==> config.mk <==
export PLATFORM = asap7
export DESIGN_NAME = round_robin_arbiter_handshake
export DESIGN_NICKNAME = d
export VERILOG_FILES = /design/src/rtl/rr_arbiter_pkg.sv /design/src/rtl/rr_grant_pick.sv /design/src/rtl/round_robin_arbiter_handshake.sv
export SDC_FILE = /design/constraint.sdc
export NUM_CORES = 1
export LEC_CHECK = 0
export BUFFER_PORTS_ARGS = -buffer_cell BUFx2_ASAP7_75t_R
export CORE_AREA = 0.8 0.8 7.3 7.5
export CORNER = BC
export CTS_CLUSTER_DIAMETER = 20
export DETAILED_ROUTE_END_ITERATION = 10
export DIE_AREA = 0 0 8.1 8.3
export PLACE_DENSITY = 0.7
export SLEW_MARGIN = 40
export SYNTH_ARGS = -nofsm -noshare
export SYNTH_HDL_FRONTEND = slang
export SYNTH_HIERARCHICAL = 1
export SYNTH_MINIMUM_KEEP_SIZE = 0
export SYNTH_SLANG_ARGS = --single-unit
==> constraint.sdc <==
# times in ps, capacitances in fF
create_clock -name clk -period 750 [get_ports clk]
set_input_delay 75 -clock clk [delete_from_list [all_inputs] [get_ports clk]]
set_output_delay 75 -clock clk [all_outputs]
set_load 0.5 [all_outputs]
==> src/rtl/rr_arbiter_pkg.sv <==
`default_nettype none
// ============================================================================
// Module   : rr_arbiter_pkg
// Brief    : Shared index helpers for the round-robin handshake arbiter.
// Revision : 1.0 - initial release
// ============================================================================
package rr_arbiter_pkg;

    // Width of an index into n sources; never below one bit.
    function automatic int idx_w(input int n);
        return (n > 1) ? $clog2(n) : 1;
    endfunction

    function automatic int next_idx(input int idx, input int n);
        return (idx >= n - 1) ? 0 : idx + 1;
    endfunction

endpackage
`default_nettype wire

==> src/rtl/rr_grant_pick.sv <==
`default_nettype none
// ============================================================================
// Module   : rr_grant_pick
// Brief    : Round-robin winner search starting at prio_ptr, with wrap.
// Revision : 1.0 - initial release
// ============================================================================
import rr_arbiter_pkg::*;

module rr_grant_pick #(
    parameter  int REQ_NUM = 8,
    localparam int IDX_W   = idx_w(REQ_NUM)
) (
    input  logic [REQ_NUM-1:0] req,
    input  logic [IDX_W-1:0]   prio_ptr,
    output logic               found,
    output logic [IDX_W-1:0]   winner
);

    logic [REQ_NUM-1:0]   w_mask;
    logic [2*REQ_NUM-1:0] w_dbl;

    always_comb begin
        w_mask = '0;
        for (int i = 0; i < REQ_NUM; i++) begin
            w_mask[i] = (i >= int'(prio_ptr));
        end
    end

    // Lower half keeps only requests at or above the pointer; upper half is the wrap.
    assign w_dbl = {req, req & w_mask};

    always_comb begin
        found  = 1'b0;
        winner = '0;
        for (int i = 0; i < 2*REQ_NUM; i++) begin
            if (!found && w_dbl[i]) begin
                found  = 1'b1;
                winner = IDX_W'(i % REQ_NUM);
            end
        end
    end

endmodule
`default_nettype wire

==> src/rtl/round_robin_arbiter_handshake.sv <==
`default_nettype none
// ============================================================================
// Module   : round_robin_arbiter_handshake
// Brief    : Packet-level N:1 round-robin arbiter with valid/ready/last.
//            RRARB_OUTPUT_REG_EN adds a 2-entry registered skid buffer.
// Revision : 1.0 - initial release
// ============================================================================
import rr_arbiter_pkg::*;

module round_robin_arbiter_handshake #(
    parameter int REQ_NUM    = 8,
    parameter int DATA_WIDTH = 1
) (
    input  logic                          clk,
    input  logic                          rst,
    input  logic [REQ_NUM-1:0]            valid_in,
    output logic [REQ_NUM-1:0]            ready_in,
    input  logic [REQ_NUM-1:0]            last_in,
    input  logic [REQ_NUM*DATA_WIDTH-1:0] data_in,
    output logic                          valid_out,
    input  logic                          ready_out,
    output logic                          last_out,
    output logic [DATA_WIDTH-1:0]         data_out
);

    localparam int IDX_W = idx_w(REQ_NUM);

    logic [IDX_W-1:0]      r_prio_ptr;
    logic                  r_locked;
    logic [IDX_W-1:0]      r_gnt_idx;

    logic                  w_pick_found;
    logic [IDX_W-1:0]      w_pick_idx;
    logic [IDX_W-1:0]      w_sel;
    logic                  w_active;
    logic [DATA_WIDTH-1:0] w_sel_data;
    logic                  w_up_valid;
    logic                  w_up_last;
    logic                  w_up_ready;
    logic                  w_up_fire;

    rr_grant_pick #(
        .REQ_NUM (REQ_NUM)
    ) u_pick (
        .req      (valid_in),
        .prio_ptr (r_prio_ptr),
        .found    (w_pick_found),
        .winner   (w_pick_idx)
    );

    assign w_sel    = r_locked ? r_gnt_idx : w_pick_idx;
    // Reset forces the upstream side quiet even while sources keep requesting.
    assign w_active = (r_locked | w_pick_found) & ~rst;

    always_comb begin
        w_sel_data = '0;
        for (int i = 0; i < REQ_NUM; i++) begin
            if (w_sel == IDX_W'(i)) begin
                w_sel_data = data_in[i*DATA_WIDTH +: DATA_WIDTH];
            end
        end
    end

    assign w_up_valid = w_active & valid_in[w_sel];
    assign w_up_last  = w_active & last_in[w_sel];
    assign w_up_fire  = w_up_valid & w_up_ready;

    always_comb begin
        ready_in = '0;
        for (int i = 0; i < REQ_NUM; i++) begin
            ready_in[i] = w_up_ready & w_active & (w_sel == IDX_W'(i));
        end
    end

    // Grant is held through stalls and mid-packet beats; released on the last beat.
    always_ff @(posedge clk or posedge rst) begin
        if (rst) begin
            r_prio_ptr <= '0;
            r_locked   <= 1'b0;
            r_gnt_idx  <= '0;
        end else if (w_up_fire && w_up_last) begin
            r_locked   <= 1'b0;
            r_prio_ptr <= IDX_W'(next_idx(int'(w_sel), REQ_NUM));
        end else if (w_up_valid) begin
            r_locked   <= 1'b1;
            r_gnt_idx  <= w_sel;
        end
    end

`ifdef RRARB_OUTPUT_REG_EN
    logic [1:0]            r_cnt;
    logic                  r_wr_ptr;
    logic                  r_rd_ptr;
    logic [DATA_WIDTH-1:0] r_buf_data [2];
    logic [1:0]            r_buf_last;
    logic                  w_pop;

    assign w_up_ready = (r_cnt != 2'd2);
    assign w_pop      = valid_out & ready_out;

    always_ff @(posedge clk or posedge rst) begin
        if (rst) begin
            r_cnt      <= 2'd0;
            r_wr_ptr   <= 1'b0;
            r_rd_ptr   <= 1'b0;
            r_buf_last <= 2'b00;
            for (int i = 0; i < 2; i++) begin
                r_buf_data[i] <= '0;
            end
        end else begin
            if (w_up_fire) begin
                r_buf_data[r_wr_ptr] <= w_sel_data;
                r_buf_last[r_wr_ptr] <= w_up_last;
                r_wr_ptr             <= ~r_wr_ptr;
            end
            if (w_pop) begin
                r_rd_ptr <= ~r_rd_ptr;
            end
            r_cnt <= r_cnt + {1'b0, w_up_fire} - {1'b0, w_pop};
        end
    end

    assign valid_out = (r_cnt != 2'd0);
    assign last_out  = valid_out & r_buf_last[r_rd_ptr];
    assign data_out  = valid_out ? r_buf_data[r_rd_ptr] : '0;
`else
    assign w_up_ready = ready_out;
    assign valid_out  = w_up_valid;
    assign last_out   = w_up_last;
    assign data_out   = w_active ? w_sel_data : '0;
`endif

endmodule
`default_nettype wire

==> asap7_excerpts/config.mk <==
# Some lines of asap7/config.mk
# The design's config.mk overrides what is set with ?=.
export DONT_USE_CELLS          = *x1p*_ASAP7* *xp*_ASAP7*
export DONT_USE_CELLS          += SDF* ICG*
export MIN_ROUTING_LAYER       ?= M2
export MIN_CLK_ROUTING_LAYER   ?= M4
export MAX_ROUTING_LAYER       ?= M7
==> asap7_excerpts/tech.lef <==
# Some lines of asap7/lef/asap7_tech_1x_201209.lef
LAYER M1
  TYPE ROUTING ;
  DIRECTION VERTICAL ;
  PITCH 0.036 ;
  WIDTH 0.018 ;
END M1
LAYER M2
  TYPE ROUTING ;
  DIRECTION HORIZONTAL ;
  WIDTH 0.018 ;
  PITCH 0.045 0.036 ;
END M2
LAYER M3
  TYPE ROUTING ;
  DIRECTION VERTICAL ;
  PITCH 0.036 ;
  WIDTH 0.018 ;
END M3
LAYER M4
  TYPE ROUTING ;
  DIRECTION HORIZONTAL ;
  PITCH 0.048 ;
  WIDTH 0.024 ;
END M4
LAYER M5
  TYPE ROUTING ;
  DIRECTION VERTICAL ;
  PITCH 0.048 ;
  WIDTH 0.024 ;
END M5
LAYER M6
  TYPE ROUTING ;
  DIRECTION HORIZONTAL ;
  PITCH 0.064 ;
  WIDTH 0.032 ;
END M6
LAYER M7
  TYPE ROUTING ;
  DIRECTION VERTICAL ;
  PITCH 0.064 ;
  WIDTH 0.032 ;
  TYPE ROUTING ;
  DIRECTION VERTICAL ;
END M7
# Some lines of asap7/lef/asap7sc7p5t_28_R_1x_220121a.lef
SITE asap7sc7p5t
  CLASS CORE ;
  SIZE 0.054 BY 0.270 ;
END asap7sc7p5t
==> asap7_excerpts/setRC.tcl <==
# Some lines of asap7/setRC.tcl
# kohm/um and fF/um, for estimates until the routed wires are extracted.
set_layer_rc -layer M2 -resistance 4.62311E-02 -capacitance 1.84542E-01
set_layer_rc -layer M3 -resistance 3.63251E-02 -capacitance 1.53955E-01
set_layer_rc -layer M4 -resistance 2.03083E-02 -capacitance 1.89434E-01
set_layer_rc -layer M5 -resistance 1.93005E-02 -capacitance 1.71593E-01
set_layer_rc -layer M6 -resistance 1.18619E-02 -capacitance 1.76146E-01
set_layer_rc -layer M7 -resistance 1.25311E-02 -capacitance 1.47030E-01
set_wire_rc -signal -resistance 3.23151E-02 -capacitance 1.73323E-01
set_wire_rc -clock -resistance 5.13971E-02 -capacitance 1.44549E-01
==> asap7_excerpts/cells.lib <==
/* An excerpt, not the whole library; the values are those that the flow read. It holds, for a
   selection of cell families, the type with the most instances after synthesis (run 1). It also
   covers part of the worst setup path after layout (run 1). Some of that path's arcs have their
   delay table, with only the index points near the path's slews and loads. Of an arc's conditions,
   only those that set its delay on the path are kept. Units and nominal conditions, the same in
   each file, are given once. Other cells, attributes and tables are omitted. */
/* asap7/lib/NLDM/asap7sc7p5t_AO_RVT_FF_nldm_211120.lib.gz */
library (asap7sc7p5t_AO_RVT_FF_nldm_211120) {
  delay_model : table_lookup;
  capacitive_load_unit (1,ff);
  leakage_power_unit : "1pW";
  time_unit : "1ps";
  voltage_unit : "1V";
  nom_temperature : 0;
  nom_voltage : 0.77;
  operating_conditions (PVT_0P77V_0C) {
    process : 1;
    temperature : 0;
    voltage : 0.77;
  }
  lu_table_template (delay_template_7x7_x1) {
    variable_1 : input_net_transition;
    variable_2 : total_output_net_capacitance;
  }
  cell (AO21x1_ASAP7_75t_R) {
    area : 0.08748;
    leakage_power () {
      value : 82.0151;
    }
    pin (Y) {
      direction : output;
      function : "(A1 * A2) + (B)";
      timing () {
        related_pin : "B";
        timing_sense : positive_unate;
        timing_type : combinational;
        when : "(!A1 * A2)";
        cell_fall (delay_template_7x7_x1) {
          index_1 ("5, 10, 20");
          index_2 ("2.88, 5.76");
          values ( \
            "20.9613, 27.8794", \
            "22.0666, 28.9953", \
            "24.1997, 31.1317" \
          );
        }
      }
    }
    pin (A1) {
      direction : input;
      capacitance : 0.620008;
    }
    pin (A2) {
      direction : input;
      capacitance : 0.634173;
    }
    pin (B) {
      direction : input;
      capacitance : 0.634463;
    }
  }
}
/* asap7/lib/NLDM/asap7sc7p5t_INVBUF_RVT_FF_nldm_220122.lib.gz */
library (asap7sc7p5t_INVBUF_RVT_FF_nldm_211120) {
  cell (INVx1_ASAP7_75t_R) {
    area : 0.04374;
    leakage_power () {
      value : 32.6162;
    }
    pin (Y) {
      direction : output;
      function : "!A";
    }
    pin (A) {
      direction : input;
      capacitance : 0.683716;
    }
  }
}
/* asap7/lib/NLDM/asap7sc7p5t_OA_RVT_FF_nldm_211120.lib.gz */
library (asap7sc7p5t_OA_RVT_FF_nldm_211120) {
  lu_table_template (delay_template_7x7_x1) {
    variable_1 : input_net_transition;
    variable_2 : total_output_net_capacitance;
  }
  cell (OA211x2_ASAP7_75t_R) {
    area : 0.11664;
    pin (Y) {
      direction : output;
      function : "(A1 * B * C) + (A2 * B * C)";
      timing () {
        related_pin : "A2";
        timing_sense : positive_unate;
        timing_type : combinational;
        cell_rise (delay_template_7x7_x1) {
          index_1 ("5, 10");
          index_2 ("5.76, 11.52");
          values ( \
            "26.5838, 34.8816", \
            "27.7527, 36.0549" \
          );
        }
      }
    }
    pin (A1) {
      direction : input;
      capacitance : 0.541166;
    }
    pin (A2) {
      direction : input;
      capacitance : 0.570419;
    }
    pin (B) {
      direction : input;
      capacitance : 0.437017;
    }
    pin (C) {
      direction : input;
      capacitance : 0.447261;
    }
  }
}
/* asap7/lib/NLDM/asap7sc7p5t_SIMPLE_RVT_FF_nldm_211120.lib.gz */
library (asap7sc7p5t_SIMPLE_RVT_FF_nldm_250407) {
  lu_table_template (delay_template_7x7) {
    variable_1 : input_net_transition;
    variable_2 : total_output_net_capacitance;
  }
  cell (AND2x2_ASAP7_75t_R) {
    area : 0.08748;
    pin (Y) {
      direction : output;
      function : "(A * B)";
      timing () {
        related_pin : "B";
        timing_sense : positive_unate;
        timing_type : combinational;
        cell_rise (delay_template_7x7) {
          index_1 ("40, 80");
          index_2 ("2.88, 5.76");
          values ( \
            "24.7497, 29.1523", \
            "29.3834, 33.8191" \
          );
        }
      }
    }
    pin (A) {
      direction : input;
      capacitance : 0.565527;
    }
    pin (B) {
      direction : input;
      capacitance : 0.577011;
    }
  }
  cell (AND3x1_ASAP7_75t_R) {
    area : 0.08748;
    cell_leakage_power : 64.4823;
    leakage_power () {
      value : 64.4823;
    }
    pin (Y) {
      direction : output;
      function : "(A * B * C)";
    }
    pin (A) {
      direction : input;
      capacitance : 0.653322;
    }
    pin (B) {
      direction : input;
      capacitance : 0.612447;
    }
    pin (C) {
      direction : input;
      capacitance : 0.645417;
    }
  }
  cell (NAND2x1_ASAP7_75t_R) {
    area : 0.08748;
    cell_leakage_power : 73.0228;
    leakage_power () {
      value : 73.0228;
    }
    pin (Y) {
      direction : output;
      function : "(!A) + (!B)";
      timing () {
        related_pin : "A";
        timing_sense : negative_unate;
        timing_type : combinational;
        cell_rise (delay_template_7x7) {
          index_1 ("10, 20, 40, 80");
          index_2 ("1.44, 2.88, 5.76");
          values ( \
            "11.4082, 15.3268, 23.0008", \
            "14.6909, 18.764, 26.4519", \
            "19.5726, 24.8797, 33.49", \
            "26.6672, 33.6571, 44.9163" \
          );
        }
      }
    }
    pin (A) {
      direction : input;
      capacitance : 1.07898;
    }
    pin (B) {
      direction : input;
      capacitance : 1.08055;
    }
  }
}
After elaboration in Yosys (flattened, before gate mapping)
Cells that the tools add are included. W data, S select, Z words.

Output and inout port bits: 11. Logic and storage cells: 119. Bits of input ports: 27. Bits in registers: 7.

Reductions and logical operators: 34. Add/subtract/negate cells: 1. Bitwise logic cells: 17. Order comparisons: 9. Equal/unequal tests: 7. Multiplexer cells: 48.

Operators with widths (number): $mux W3 (14); $mux W1 (30); $logic_and A1 B1 Y1 (16); $logic_not A1 Y1 (15); $and A1 B1 Y1 (13); $eq A3 B3 Y1 const B (4); $ge A3 B3 Y1 const A (3); $and A8 B8 Y8 (1); $bmux W1 S3 (2); $eq A3 B2 Y1 const B (2); $ge A1 B3 Y1 const A (2); $ge A2 B3 Y1 const A (2); $lt A3 B4 Y1 const B (1); $mux W2 (2); $add A3 B1 Y3 const B (1); $eq A3 B1 Y1 const B (1); $ge A3 B3 Y1 const B (1); $logic_not A3 Y1 (1); $not A1 Y1 (2); $reduce_and A2 Y1 (1); $reduce_bool A2 Y1 (1); $or A1 B1 Y1 (1).

Logic depth before layout (Yosys ltp)
Gate-level depths: netlist (run 1).

Depth in word-level cells: 59. Mapped depth: 14. Mapped depth without buffers: 13.

By module
The synthesis (run 1) kept the hierarchy.

By module, submodules not included: round_robin_arbiter_handshake (seq. area each 2.654 um2, cells an instance 99, area each 11.679 um2, times used 1); rr_grant_pick (seq. area each 0.000 um2, cells an instance 48, area each 4.243 um2, times used 1).

Least setup slack after synthesis (run 1)
Ideal clock, no wire load.

Path type: input to output. Start: in valid_in[5]. End: out valid_out. Path buffers: 1. Required time: 675.0 ps. Data arrival time: 278.6 ps. Cell stages on the path: 11. Setup slack: 396.4 ps. Path through: OR2x2 -> AO21x1 -> OAI21x1 -> AO222x2 -> AO21x2 -> AND3x1 -> AO21x2 -> AO21x1 -> OR3x1 -> OA211x2 -> BUFx6f.

Word-level cells in the longest chain between the ends: 37. Elaborated cells on any way between the ends: 50. Classes of those cells: mux: 25; bitwise: 4; reduce/logical: 21.

RTL lines: start, declared (RTL line round_robin_arbiter_handshake.sv:16) `input logic [REQ_NUM-1:0] valid_in,`; $and A8 B8 Y8 (RTL line rr_grant_pick.sv:30) `assign w_dbl = {req, req & w_mask};`; $logic_and A1 B1 Y1 (RTL line rr_grant_pick.sv:36) `if (!found && w_dbl[i]) begin`; $mux W1 (RTL line rr_grant_pick.sv:36); $logic_not A1 Y1 (RTL line rr_grant_pick.sv:36); $logic_and A1 B1 Y1 (RTL line rr_grant_pick.sv:36); $mux W1 (RTL line rr_grant_pick.sv:36); $logic_not A1 Y1 (RTL line rr_grant_pick.sv:36); $logic_and A1 B1 Y1 (RTL line rr_grant_pick.sv:36); [22 not listed]; $logic_not A1 Y1 (RTL line rr_grant_pick.sv:36); $logic_and A1 B1 Y1 (RTL line rr_grant_pick.sv:36); $mux W3 * (RTL line rr_grant_pick.sv:36); net w_pick_idx[1] (RTL line round_robin_arbiter_handshake.sv:33) `logic [IDX_W-1:0] w_pick_idx;`; $mux W3 * (RTL line round_robin_arbiter_handshake.sv:51) `assign w_sel = r_locked ? r_gnt_idx : w_pick_idx;`; $bmux W1 S3 * (RTL line round_robin_arbiter_handshake.sv:64) `assign w_up_valid = w_active & valid_in[w_sel];`; $mux W1 (not written as such) * (RTL line round_robin_arbiter_handshake.sv:64); $and A1 B1 Y1 * (RTL line round_robin_arbiter_handshake.sv:64); end, declared (RTL line round_robin_arbiter_handshake.sv:20) `output logic valid_out,`.

The timed path passes the listed nets; every way through them passes the cells marked *. The select of a mux whose other input is x is not followed.

Worst setup path after layout (run 1)
Start: reg r_prio_ptr[1]. End: out valid_out.

Word-level cells in the longest chain between the ends: 52. Elaborated cells on any way between the ends: 75. Classes of those cells: order compare: 7; mux: 34; bitwise: 4; reduce/logical: 30.

RTL lines: start, declared (RTL line round_robin_arbiter_handshake.sv:28) `logic [IDX_W-1:0] r_prio_ptr;`; start signal, assigned (RTL line round_robin_arbiter_handshake.sv:83) `r_prio_ptr <= IDX_W'(next_idx(int'(w_sel), REQ_NUM));`; $ge A1 B3 Y1 (RTL line rr_grant_pick.sv:25) `w_mask[i] = (i >= int'(prio_ptr));`; $and A8 B8 Y8 * (RTL line rr_grant_pick.sv:30); $mux W1 (RTL line rr_grant_pick.sv:36); $logic_not A1 Y1 (RTL line rr_grant_pick.sv:36); $logic_and A1 B1 Y1 (RTL line rr_grant_pick.sv:36); $mux W1 (RTL line rr_grant_pick.sv:36); $logic_not A1 Y1 (RTL line rr_grant_pick.sv:36); $logic_and A1 B1 Y1 (RTL line rr_grant_pick.sv:36); [37 not listed]; $logic_not A1 Y1 (RTL line rr_grant_pick.sv:36); $logic_and A1 B1 Y1 (RTL line rr_grant_pick.sv:36); $mux W3 * (RTL line rr_grant_pick.sv:36); net w_pick_idx[0] (RTL line round_robin_arbiter_handshake.sv:33); $mux W3 * (RTL line round_robin_arbiter_handshake.sv:51); $bmux W1 S3 * (RTL line round_robin_arbiter_handshake.sv:64); $mux W1 (not written as such) * (RTL line round_robin_arbiter_handshake.sv:64); $and A1 B1 Y1 * (RTL line round_robin_arbiter_handshake.sv:64).

Marked as above.

Use of the excerpt's cells after synthesis (run 1)
Cells by type: AND3x1 (number 25, area of all instances 2.187 um2); INVx1 (number 17, area of all instances 0.744 um2); AO21x1 (number 15, area of all instances 1.312 um2); AND2x2 (number 12, area of all instances 1.050 um2); NAND2x1 (number 9, area of all instances 0.787 um2); OA211x2 (number 3, area of all instances 0.350 um2); other types (28) (number 66, area of all instances 9.492 um2); all cells (number 147, area of all instances 15.921 um2).

Cell delays on the worst setup path of the routed design (run 1)
With extracted wires. A load is pins plus wire; the timer also models wire resistance, so a delay can differ from the table's value at that load.

Path type: register to output. Clock arrival at the launching flip-flop: 26.5 ps.

Arc by arc: DFFASRHQNx1 (timing arc CLK -> QN, transitions rise -> rise, wire delay to the input 0.0 ps, slew at the input 10.2 ps, output load 1.97 fF, cell delay 44.2 ps); INVx1 (timing arc A -> Y, transitions rise -> fall, wire delay to the input 0.0 ps, slew at the input 21.9 ps, output load 5.55 fF, cell delay 21.0 ps); NAND2x1 (timing arc A -> Y, transitions fall -> rise, wire delay to the input 0.3 ps, slew at the input 32.2 ps, output load 1.83 fF, cell delay 18.9 ps); AO21x1 (timing arc A2 -> Y, transitions rise -> rise, wire delay to the input 0.1 ps, slew at the input 21.2 ps, output load 2.14 fF, cell delay 20.4 ps); AOI22x1 (timing arc B1 -> Y, transitions rise -> fall, wire delay to the input 0.1 ps, slew at the input 16.4 ps, output load 2.73 fF, cell delay 13.5 ps); AO32x1 (timing arc B2 -> Y, transitions fall -> fall, wire delay to the input 0.2 ps, slew at the input 24.7 ps, output load 0.82 fF, cell delay 27.2 ps); AO21x1 (timing arc B -> Y, transitions fall -> fall, wire delay to the input 0.1 ps, slew at the input 9.2 ps, output load 4.28 fF, cell delay 25.0 ps); AOI21x1 (timing arc A2 -> Y, transitions fall -> rise, wire delay to the input 0.5 ps, slew at the input 25.3 ps, output load 10.11 fF, cell delay 35.1 ps); AND2x2 (timing arc B -> Y, transitions rise -> rise, wire delay to the input 1.8 ps, slew at the input 77.1 ps, output load 2.89 fF, cell delay 28.9 ps); AO221x2 (timing arc B1 -> Y, transitions rise -> rise, wire delay to the input 0.4 ps, slew at the input 14.3 ps, output load 0.80 fF, cell delay 22.2 ps); OA211x2 (timing arc A2 -> Y, transitions rise -> rise, wire delay to the input 0.1 ps, slew at the input 8.9 ps, output load 7.99 fF, cell delay 30.1 ps); BUFx2 (timing arc A -> Y, transitions rise -> rise, wire delay to the input 1.6 ps, slew at the input 31.1 ps, output load 0.63 fF, cell delay 17.8 ps).

Data arrival time: 336.1 ps. Required time: 675.0 ps. Setup slack: 338.9 ps.

==> metrics, run 1 <==
status=complete, no violations; Root Driver=BUFx2; Synth area leaders=DFFASRHQNx1 (17%), AND3x1 (14%), AO21x1 (8.2%), AND2x2 (6.6%), AOI21x1 (5.1%); worst endpoint required time=just under 700 ps; CTS tree=built; num rows=24; CP dominant cell by count=AO21x1; most used flip-flop cell after synthesis=DFFASRHQNx1; Yosys top cell by area=DFFASRHQNx1; worst skew pair latency=around 27 ps; final hold vios=0; Clock Skews=between 1.5 and 2 ps; Die Area=about 67 sq um; M2 Routed Length=between 100 and 150 um; I/O pin total=38; core area=~42 sq um; asr flop ratio synth=1.00; peak supply drop=~0.0014 V; total wire length=383 um; Synth Instances=147; Hold Path Class=reg -> reg; DR WL M3=approximately 180 um; Worst path slowest cell=DFFASRHQNx1; most numerous cell in the Yosys netlist=AND3x1; Reg clk slew, reported paths=10 ps; final core utilization=0.476; f_max=around 2400 MHz; die width=a little over 8 um; CP peak stage delay=roughly 44 ps; relative slew slack=0.682; cts hold-fix bufs=0; DR vias/cell=~6.5; fill cell count=roughly 240; Hold Slack=~39 ps; final HPWL from detailed placement=roughly 310 um; Layout area overhead=25.6%; Nets=around 220; Arr. time, crit path=336 ps; CP Capture Type=primary output; DRC=0; post-synth cell types=34; Power, Total=0.192 mW; Post-synth top cells=AND3x1 (25), INVx1 (17), AO21x1 (15), AND2x2 (12), NAND2x1 (9); Post-Syn Area=15.9 sq um; Setup CP Type=reg -> out; r2r setup slk=397 ps; Final Cycle Share=0.548; PostCTS Resize Cnt=0; Final Wtd Congestion=approximately 0.57; Buf+Inv Stages, Crit Path=2; first-pass GRT wire length=626 um; area share of the largest cell type after synthesis=0.167; share of layout cells above drive strength 1=0.426; worst slew pin tran=just over 100 ps; Num CTS Buffers=3; M4 WL=37 um; post-layout min period=~400 ps; Syn Area/Cell=approximately 0.11 sq um; Power per Cell Area=9600 nW/um^2; dominant delay contributor by cell family on the critical path=compound AO/OA/AOI/OAI gates; CTS Buffer Depth=2; CP Cell Sequence=INVx1 -> NAND2x1 -> AO21x1 -> AOI22x1 -> AO32x1 -> AO21x1 -> AOI21x1 -> AND2x2 -> AO221x2 -> OA211x2 -> BUFx2; Synth Register Bits=7; DRT iter0 DRCs=just over 40; Slew Viols, Final=0; Setup TNS=0 ps; gr usage total=0.0710; worst-path fanout max=13; GRT Residual Overflow=0; IO buf count=37; diode count=0; height of the die=roughly 8.3 um; Routed wire per std cell=1.61 um; number of H-tree levels=1; Pleak=roughly 12 nW; number of global-route vias before repair=~1400; Clock Sinks=7; largest net degree at the start of global routing=15; Vias=approximately 1500; Seq/Total Area, Yosys=0.167; YS warnings=33; Post CTS Setup Buffer Count=0; Max-Cap Viols=0; Initial Util=0.379; RSZ-0062 raised after global routing=false; antenna viol nets, final=0; DRT Pass-1 Iters=4; kind of start point of the critical path=flip-flop; Setup-failing EPs final=0
## kinds of logic (layout without fill, tap and decap cells)
group | Yosys count | in the layout | share of synthesized area
buffers and inverters | 21 | 58 | 0.0824
xor gates and xnor gates | 1 | 1 | 0.0101
other | 1 | 7 | 0.00275
DFF | 7 | 7 | 0.167
and+or+nand+nor | 69 | 69 | 0.408
AOI/OAI and AO/OA | 48 | 48 | 0.330
## where the power goes
group / switching (mW) / internal (mW) / total (mW)
combinational: 0.0779 / 0.0706 / 0.149
clock: 0.00507 / 0.00702 / 0.0121
sequential: 0.00873 / 0.0227 / 0.0314
total: 0.0917 / 0.100 / 0.192
## registers in the layout (all words and copies together) (netlist names)
name and count:
r_gnt_idx 3, r_prio_ptr 3, r_locked 1
## placed cells by master, fill, tap and decap left out
cell / instances
NAND2x1: 9
AO22x1: 2
OAI22x1: 1
AOI21x1: 7
BUFx2: 41
AND3x1: 25
AO21x2: 5
XNOR2x2: 1
DFFASRHQNx1: 7
AOI22x1: 1
NOR2x1: 3
AO222x2: 1
OR2x2: 1
OA22x2: 1
AO32x1: 2
OA21x2: 6
NAND2x2: 2
AND4x2: 4
NAND3x1: 1
AND2x2: 12
OR4x1: 3
OAI21x1: 2
NOR2x2: 1
OA211x2: 3
AO21x1: 15
AO221x2: 1
AO221x1: 1
INVx1: 17
TIEHIx1: 7
OR3x1: 6
OR4x2: 2
## cell type report
type	count	area [sq um]	area share
Multi-Input combinational cell	118	11.9	0.595
Sequential cell	7	2.65	0.133
Clock buffer	4	0.292	0.0146
Timing Repair Buffer	37	2.70	0.135
Tie cell	7	0.306	0.0153
Inverter	17	0.744	0.0372
Tap cell	48	1.40	0.0700
## metrics by stage
step | cells | setup slack (ps) | area (sq um)
CTS | 238 | 339 | 20.0
finish | 238 | 339 | 20.0
global route | 238 | 324 | 20.0
detailed placement | 234 | 351 | 19.7
global placement | 234 | 353 | 19.7
floorplan | 153 | 396 | 16.2
## worst paths after layout
| path | startpoint | endpoint | cells after the start |
|---|---|---|---|
| setup reg to reg | r_prio_ptr[1] | r_prio_ptr[1] | 13 |
| max in group asynchronous | rst | r_prio_ptr[2] | 2 |
| min in group asynchronous | rst | r_gnt_idx[2] | 2 |
| setup / recovery | r_prio_ptr[1] | valid_out | 11 |
| hold reg to reg | r_prio_ptr[1] | r_prio_ptr[1] | 1 |
| hold / removal | r_prio_ptr[1] | r_prio_ptr[1] | 1 |
## routing by layer
layer	vias to the layer above	GRT usage	share of wire
M5	0	0.0203	0.047
M2	801	0.162	0.38
M6	0	0	0
M7	-	0	0
M3	102	0.142	0.47
M1	614	-	-
M4	28	0.0195	0.097
Power figures use the tool's default switching activity.
==> inputs of run 2 (changes only) <==
==> constraint.sdc (replaced) <==
# times in ps, capacitances in fF
create_clock -name clk -period 396 [get_ports clk]
set_input_delay 39.6 -clock clk [delete_from_list [all_inputs] [get_ports clk]]
set_output_delay 39.6 -clock clk [all_outputs]
set_load 0.5 [all_outputs]
==> run 2 against run 1 <==
Net effect: critical path depth stayed put; clock power is 89% higher; clock-buffer cell count stayed put; clock skew is 0.36 ps lower; first-iteration DRC count is 27% higher; routed wire length is 0.26% lower; die area stayed put; sequential cell count stayed put; cell area stayed put; hold slack worse by 18 ps.
==> metrics, run 2 (synthesis results as in run 1) <==
status=complete, no violations; most frequent cells in the layout=BUFx2 (41), AND3x1 (25), INVx1 (17); GRT Residual Overflow=0; peak supply drop=~0.0027 V; Die Area=67.2 sq um; RSZ-0062 raised after global routing=false; dominant delay contributor by cell family on the critical path=compound AO/OA/AOI/OAI gates; Hold Path Class=in -> async; r2r endpoint=r_prio_ptr[1]; height of the die=just over 8 um; Arr. time, crit path=337 ps; Buf+Inv Stages, Crit Path=2; Routed wire per std cell=about 1.6 um; post-layout min period=between 300 and 400 ps; area post-placement=approximately 20 sq um; Layout area overhead=25.6%; Pleak=about 12 nW; CTS tree=built; diode count=0; Clock Skews=between 1 and 1.5 ps; worst slew pin tran=103 ps; Slew Viols, Final=0; Setup TNS=0 ps; gr usage total=0.0714; f_max=approximately 2700 MHz; leading cell type in the layout, fill and taps excluded=BUFx2; antenna viol nets, final=0; relative slew slack=0.678; DRT iter0 DRCs=52; core area=42.0 sq um; crit path capture=valid_out; Max-Cap Viols=0; r2r setup slk=about 45 ps; Worst path slowest cell=DFFASRHQNx1; number of global-route vias before repair=about 1400; final HPWL from detailed placement=about 310 um; cts hold-fix bufs=0; Num CTS Buffers=3; DRC=0; FF-to-FF Start=r_prio_ptr[1]; R2R depth=13; Root Driver=BUFx2; IO buf count=37; I/O pin total=38; CP Capture Type=primary output; total wire length=about 380 um; largest registers=r_gnt_idx x3, r_prio_ptr x3, r_locked x1; WP depth=11; worst-path fanout max=13; Clock Sinks=7; CTS Buffer Depth=2; largest net degree at the start of global routing=15; Vias=around 1500; CP Cell Sequence=INVx1 -> NAND2x1 -> AO21x1 -> AOI22x1 -> AO32x1 -> AO21x1 -> AOI21x1 -> AND2x2 -> AO221x2 -> OA211x2 -> BUFx2; Initial Util=0.379; CP peak stage delay=46 ps; Power per Cell Area=between 15000 and 20000 nW/um^2; PostCTS Resize Cnt=0; Nets=~220; num rows=24; Final Cycle Share=0.951; Power, Total=around 0.36 mW; final hold vios=0; Setup-failing EPs final=0; share of layout cells above drive strength 1=0.426; Setup CP Type=reg -> out; first-pass GRT wire length=624 um; Finished Cell Area=about 20 sq um; final core utilization=0.476; CP dominant cell by count=AO21x1; Reg clk slew, reported paths=11 ps; number of H-tree levels=1; Final Wtd Congestion=between 0.5 and 0.6; DRT Pass-1 Iters=3; kind of start point of the critical path=flip-flop; worst skew pair latency=~27 ps; crit path launch=r_prio_ptr[1]; die width=a little over 8 um; Post CTS Setup Buffer Count=0; worst endpoint required time=roughly 360 ps; DR vias/cell=~6.5
run 2: cell counts in the layout (fill, tap and decap cells not counted):
Identical to the previous run, type by type.
run 2: area by class of cell:
class | instances | area [sq um]
inverters | 17 | 0.744
clock buffers | 4 | 0.292
multi-input cells | 118 | 11.9
fillers | 253 | 22.0
repair buffers | 37 | 2.70
well taps | 48 | 1.40
tie cells | 7 | 0.306
flip-flops and latches | 7 | 2.65
run 2: worst min-delay path by stage:
stage,cells after the start,from,endpoint
after floorplan,1,rst,r_gnt_idx[0]
after global placement,1,r_prio_ptr[2],r_prio_ptr[2]
after detailed placement,1,r_prio_ptr[2],r_prio_ptr[2]
after CTS,2,rst,r_prio_ptr[0]
after global routing,2,rst,r_gnt_idx[0]
final,2,rst,r_prio_ptr[0]
run 2: worst reg2reg max path, stage by stage (launching register included):
cell	delay [ps]
DFFASRHQNx1	46
INVx1	21
NAND2x1	19
AO21x1	20
AOI22x1	13
AO32x1	27
AO21x1	25
AND3x1	17
AO21x2	25
AO32x1	26
OR4x1	34
AND3x1	22
OA211x2	31
AOI21x1	10
run 2: layer usage:
| metal | GRT usage | up-vias | routed length (um) | share of wire |
|---|---|---|---|---|
| M1 | - | 614 | - | - |
| M2 | 0.161 | 786 | 140 | 0.37 |
| M3 | 0.138 | 109 | 171 | 0.45 |
| M4 | 0.0268 | 32 | 45 | 0.12 |
| M5 | 0.0196 | 0 | 24 | 0.063 |
| M6 | 0 | 0 | 0 | 0 |
| M7 | 0 | - | 0 | 0 |
run 2: per-stage QoR:
stage | hold WS, ps | cells | setup WS, ps
final | 20.9 | 238 | 19.4
after global routing | 21.7 | 238 | 5.61
after CTS | 21.5 | 238 | 20.4
after detailed placement | 39.8 | 234 | 48.9
after global placement | 39.0 | 234 | 50.8
after floorplan | 36.9 | 153 | 66.1
run 2: power breakdown:
| group | switching (mW) | internal, mW | leakage (nW) |
|---|---|---|---|
| combinational | 0.148 | 0.134 | 10.6 |
| sequential | 0.0166 | 0.0430 | 0.864 |
| clock | 0.00960 | 0.0133 | 0.174 |
| total | 0.174 | 0.190 | 11.6 |
==> inputs of run 3 (changes only) <==
--- a/config.mk
+++ b/config.mk
@@ -12,6 +12,7 @@
 export DETAILED_ROUTE_END_ITERATION = 10
 export DIE_AREA = 0 0 8.1 8.3
 export PLACE_DENSITY = 0.7
+export RECOVER_POWER = 50
 export SLEW_MARGIN = 40
 export SYNTH_ARGS = -nofsm -noshare
 export SYNTH_HDL_FRONTEND = slang
==> run 3 against run 2 <==
Net effect: clock skew stayed put; sequential cell count stayed put; clock-buffer cell count stayed put.
==> metrics, run 3 (synthesis results as in run 1) <==
final hold vios=0; Arr. time, crit path=~340 ps; Root Driver=BUFx2; kind of start point of the critical path=flip-flop; height of the die=just over 8 um; Final Wtd Congestion=0.568; first-pass GRT wire length=roughly 620 um; gr usage total=0.0714; Max-Cap Viols=0; most frequent cells in the layout=BUFx2 (41), AND3x1 (25), INVx1 (17); worst endpoint required time=356 ps; peak supply drop=0.00271 V; Setup TNS=0 ps; Pleak=about 12 nW; Routed wire per std cell=1.61 um; Hold Path Class=in -> async; DRT iter0 DRCs=52; Clock Sinks=7; worst skew pair latency=~27 ps; M2 Routed Length=around 140 um; DR vias/cell=around 6.5; Reg clk slew, reported paths=about 11 ps; Layout area overhead=25.6%; I/O pin total=38; die width=between 8 and 9 um; DR WL M3=171 um; CTS tree=built; Nets=~220; Post CTS Setup Buffer Count=0; number of H-tree levels=1; r2r setup slk=around 44 ps; DRT Pass-1 Iters=4; worst slew pin tran=just over 100 ps; DRC=0; RSZ-0062 raised after global routing=false; Die Area=between 60 and 70 sq um; CTS Buffer Depth=2; total wire length=roughly 380 um; core area=between 40 and 50 sq um; leading cell type in the layout, fill and taps excluded=BUFx2; Setup-failing EPs final=0; relative slew slack=0.678; final HPWL from detailed placement=313 um; M4 WL=roughly 46 um; M2 usage=0.161; Power per Cell Area=between 15000 and 20000 nW/um^2; status=complete, no violations; M4 usage=0.0268; post-layout min period=about 380 ps; Setup CP Type=reg -> out; diode count=0; Clock Skews=1.38 ps; Slew Viols, Final=0; worst-path fanout max=10; final core utilization=0.476; number of global-route vias before repair=roughly 1400; Power, Total=between 0.3 and 0.4 mW; cts hold-fix bufs=0; f_max=2650 MHz; IO buf count=37; Vias=approximately 1500; Final Cycle Share=0.953; grt peak-use layer=M2; GRT Residual Overflow=0; M3 Resource Use GR=0.138; num rows=24; share of layout cells above drive strength 1=0.421; largest registers=r_gnt_idx x3, r_prio_ptr x3, r_locked x1; Num CTS Buffers=3; antenna viol nets, final=0; PostCTS Resize Cnt=0; largest net degree at the start of global routing=15; CP Capture Type=primary output; Initial Util=0.379
## run 3: changes by cell type in the layout (fill, tap and decap cells not counted)
cell,previous run,this run
AO21x1,15,16
AO21x2,5,4
## run 3: stage by stage
step | hold WS [ps] | instances | setup slack (ps) | instance area [sq um]
2_1_floorplan | 36.9 | 153 | 66.1 | 16.2
3_3_place_gp | 39.0 | 234 | 50.8 | 19.7
3_5_place_dp | 39.8 | 234 | 48.9 | 19.7
4_1_cts | 21.5 | 238 | 20.4 | 20.0
5_1_grt | 21.7 | 238 | 5.61 | 20.0
6_report | 20.9 | 238 | 18.7 | 20.0
## run 3: worst max-delay path: stages, from the launching register on
cell and delay (ps):
DFFASRHQNx1 45, INVx1 22, NAND2x2 17, AO21x1 18, OAI21x1 14, AO222x2 33
AO21x1 24, AND3x1 16, AO21x2 25, AO21x1 18, OR3x1 19, OA211x2 36
BUFx2 19
## run 3: power breakdown
| part | switching (mW) | internal, mW | total (mW) | leakage, nW |
|---|---|---|---|---|
| Clock | 0.00960 | 0.0133 | 0.0229 | 0.174 |
| Sequential | 0.0166 | 0.0430 | 0.0596 | 0.864 |
| Combinational | 0.147 | 0.133 | 0.280 | 10.6 |
## run 3: metal layers
layer / vias up / part of all wire
M1: 614 / -
M7: - / 0
M4: 34 / 0.12
M6: 0 / 0
M2: 788 / 0.36
M3: 112 / 0.45
M5: 0 / 0.065
## run 3: area by class of cell
type	count	area (sq um)
fill	254	22.0
multi-input combinational	118	11.9
timing repair buffer	37	2.70
sequential	7	2.65
tap	48	1.40
inverter	17	0.744
tie	7	0.306
clock buffer	4	0.292
## run 3: worst paths after layout
path | from | endpoint | cells past startpoint
max in group asynchronous | rst | r_gnt_idx[0] | 2
worst max-delay path | r_prio_ptr[2] | valid_out | 12
worst min register to register | r_prio_ptr[2] | r_prio_ptr[2] | 1
min in group clk | r_prio_ptr[2] | r_prio_ptr[2] | 1
worst max register to register | r_prio_ptr[2] | r_prio_ptr[1] | 13
worst min-delay path | rst | r_prio_ptr[0] | 2
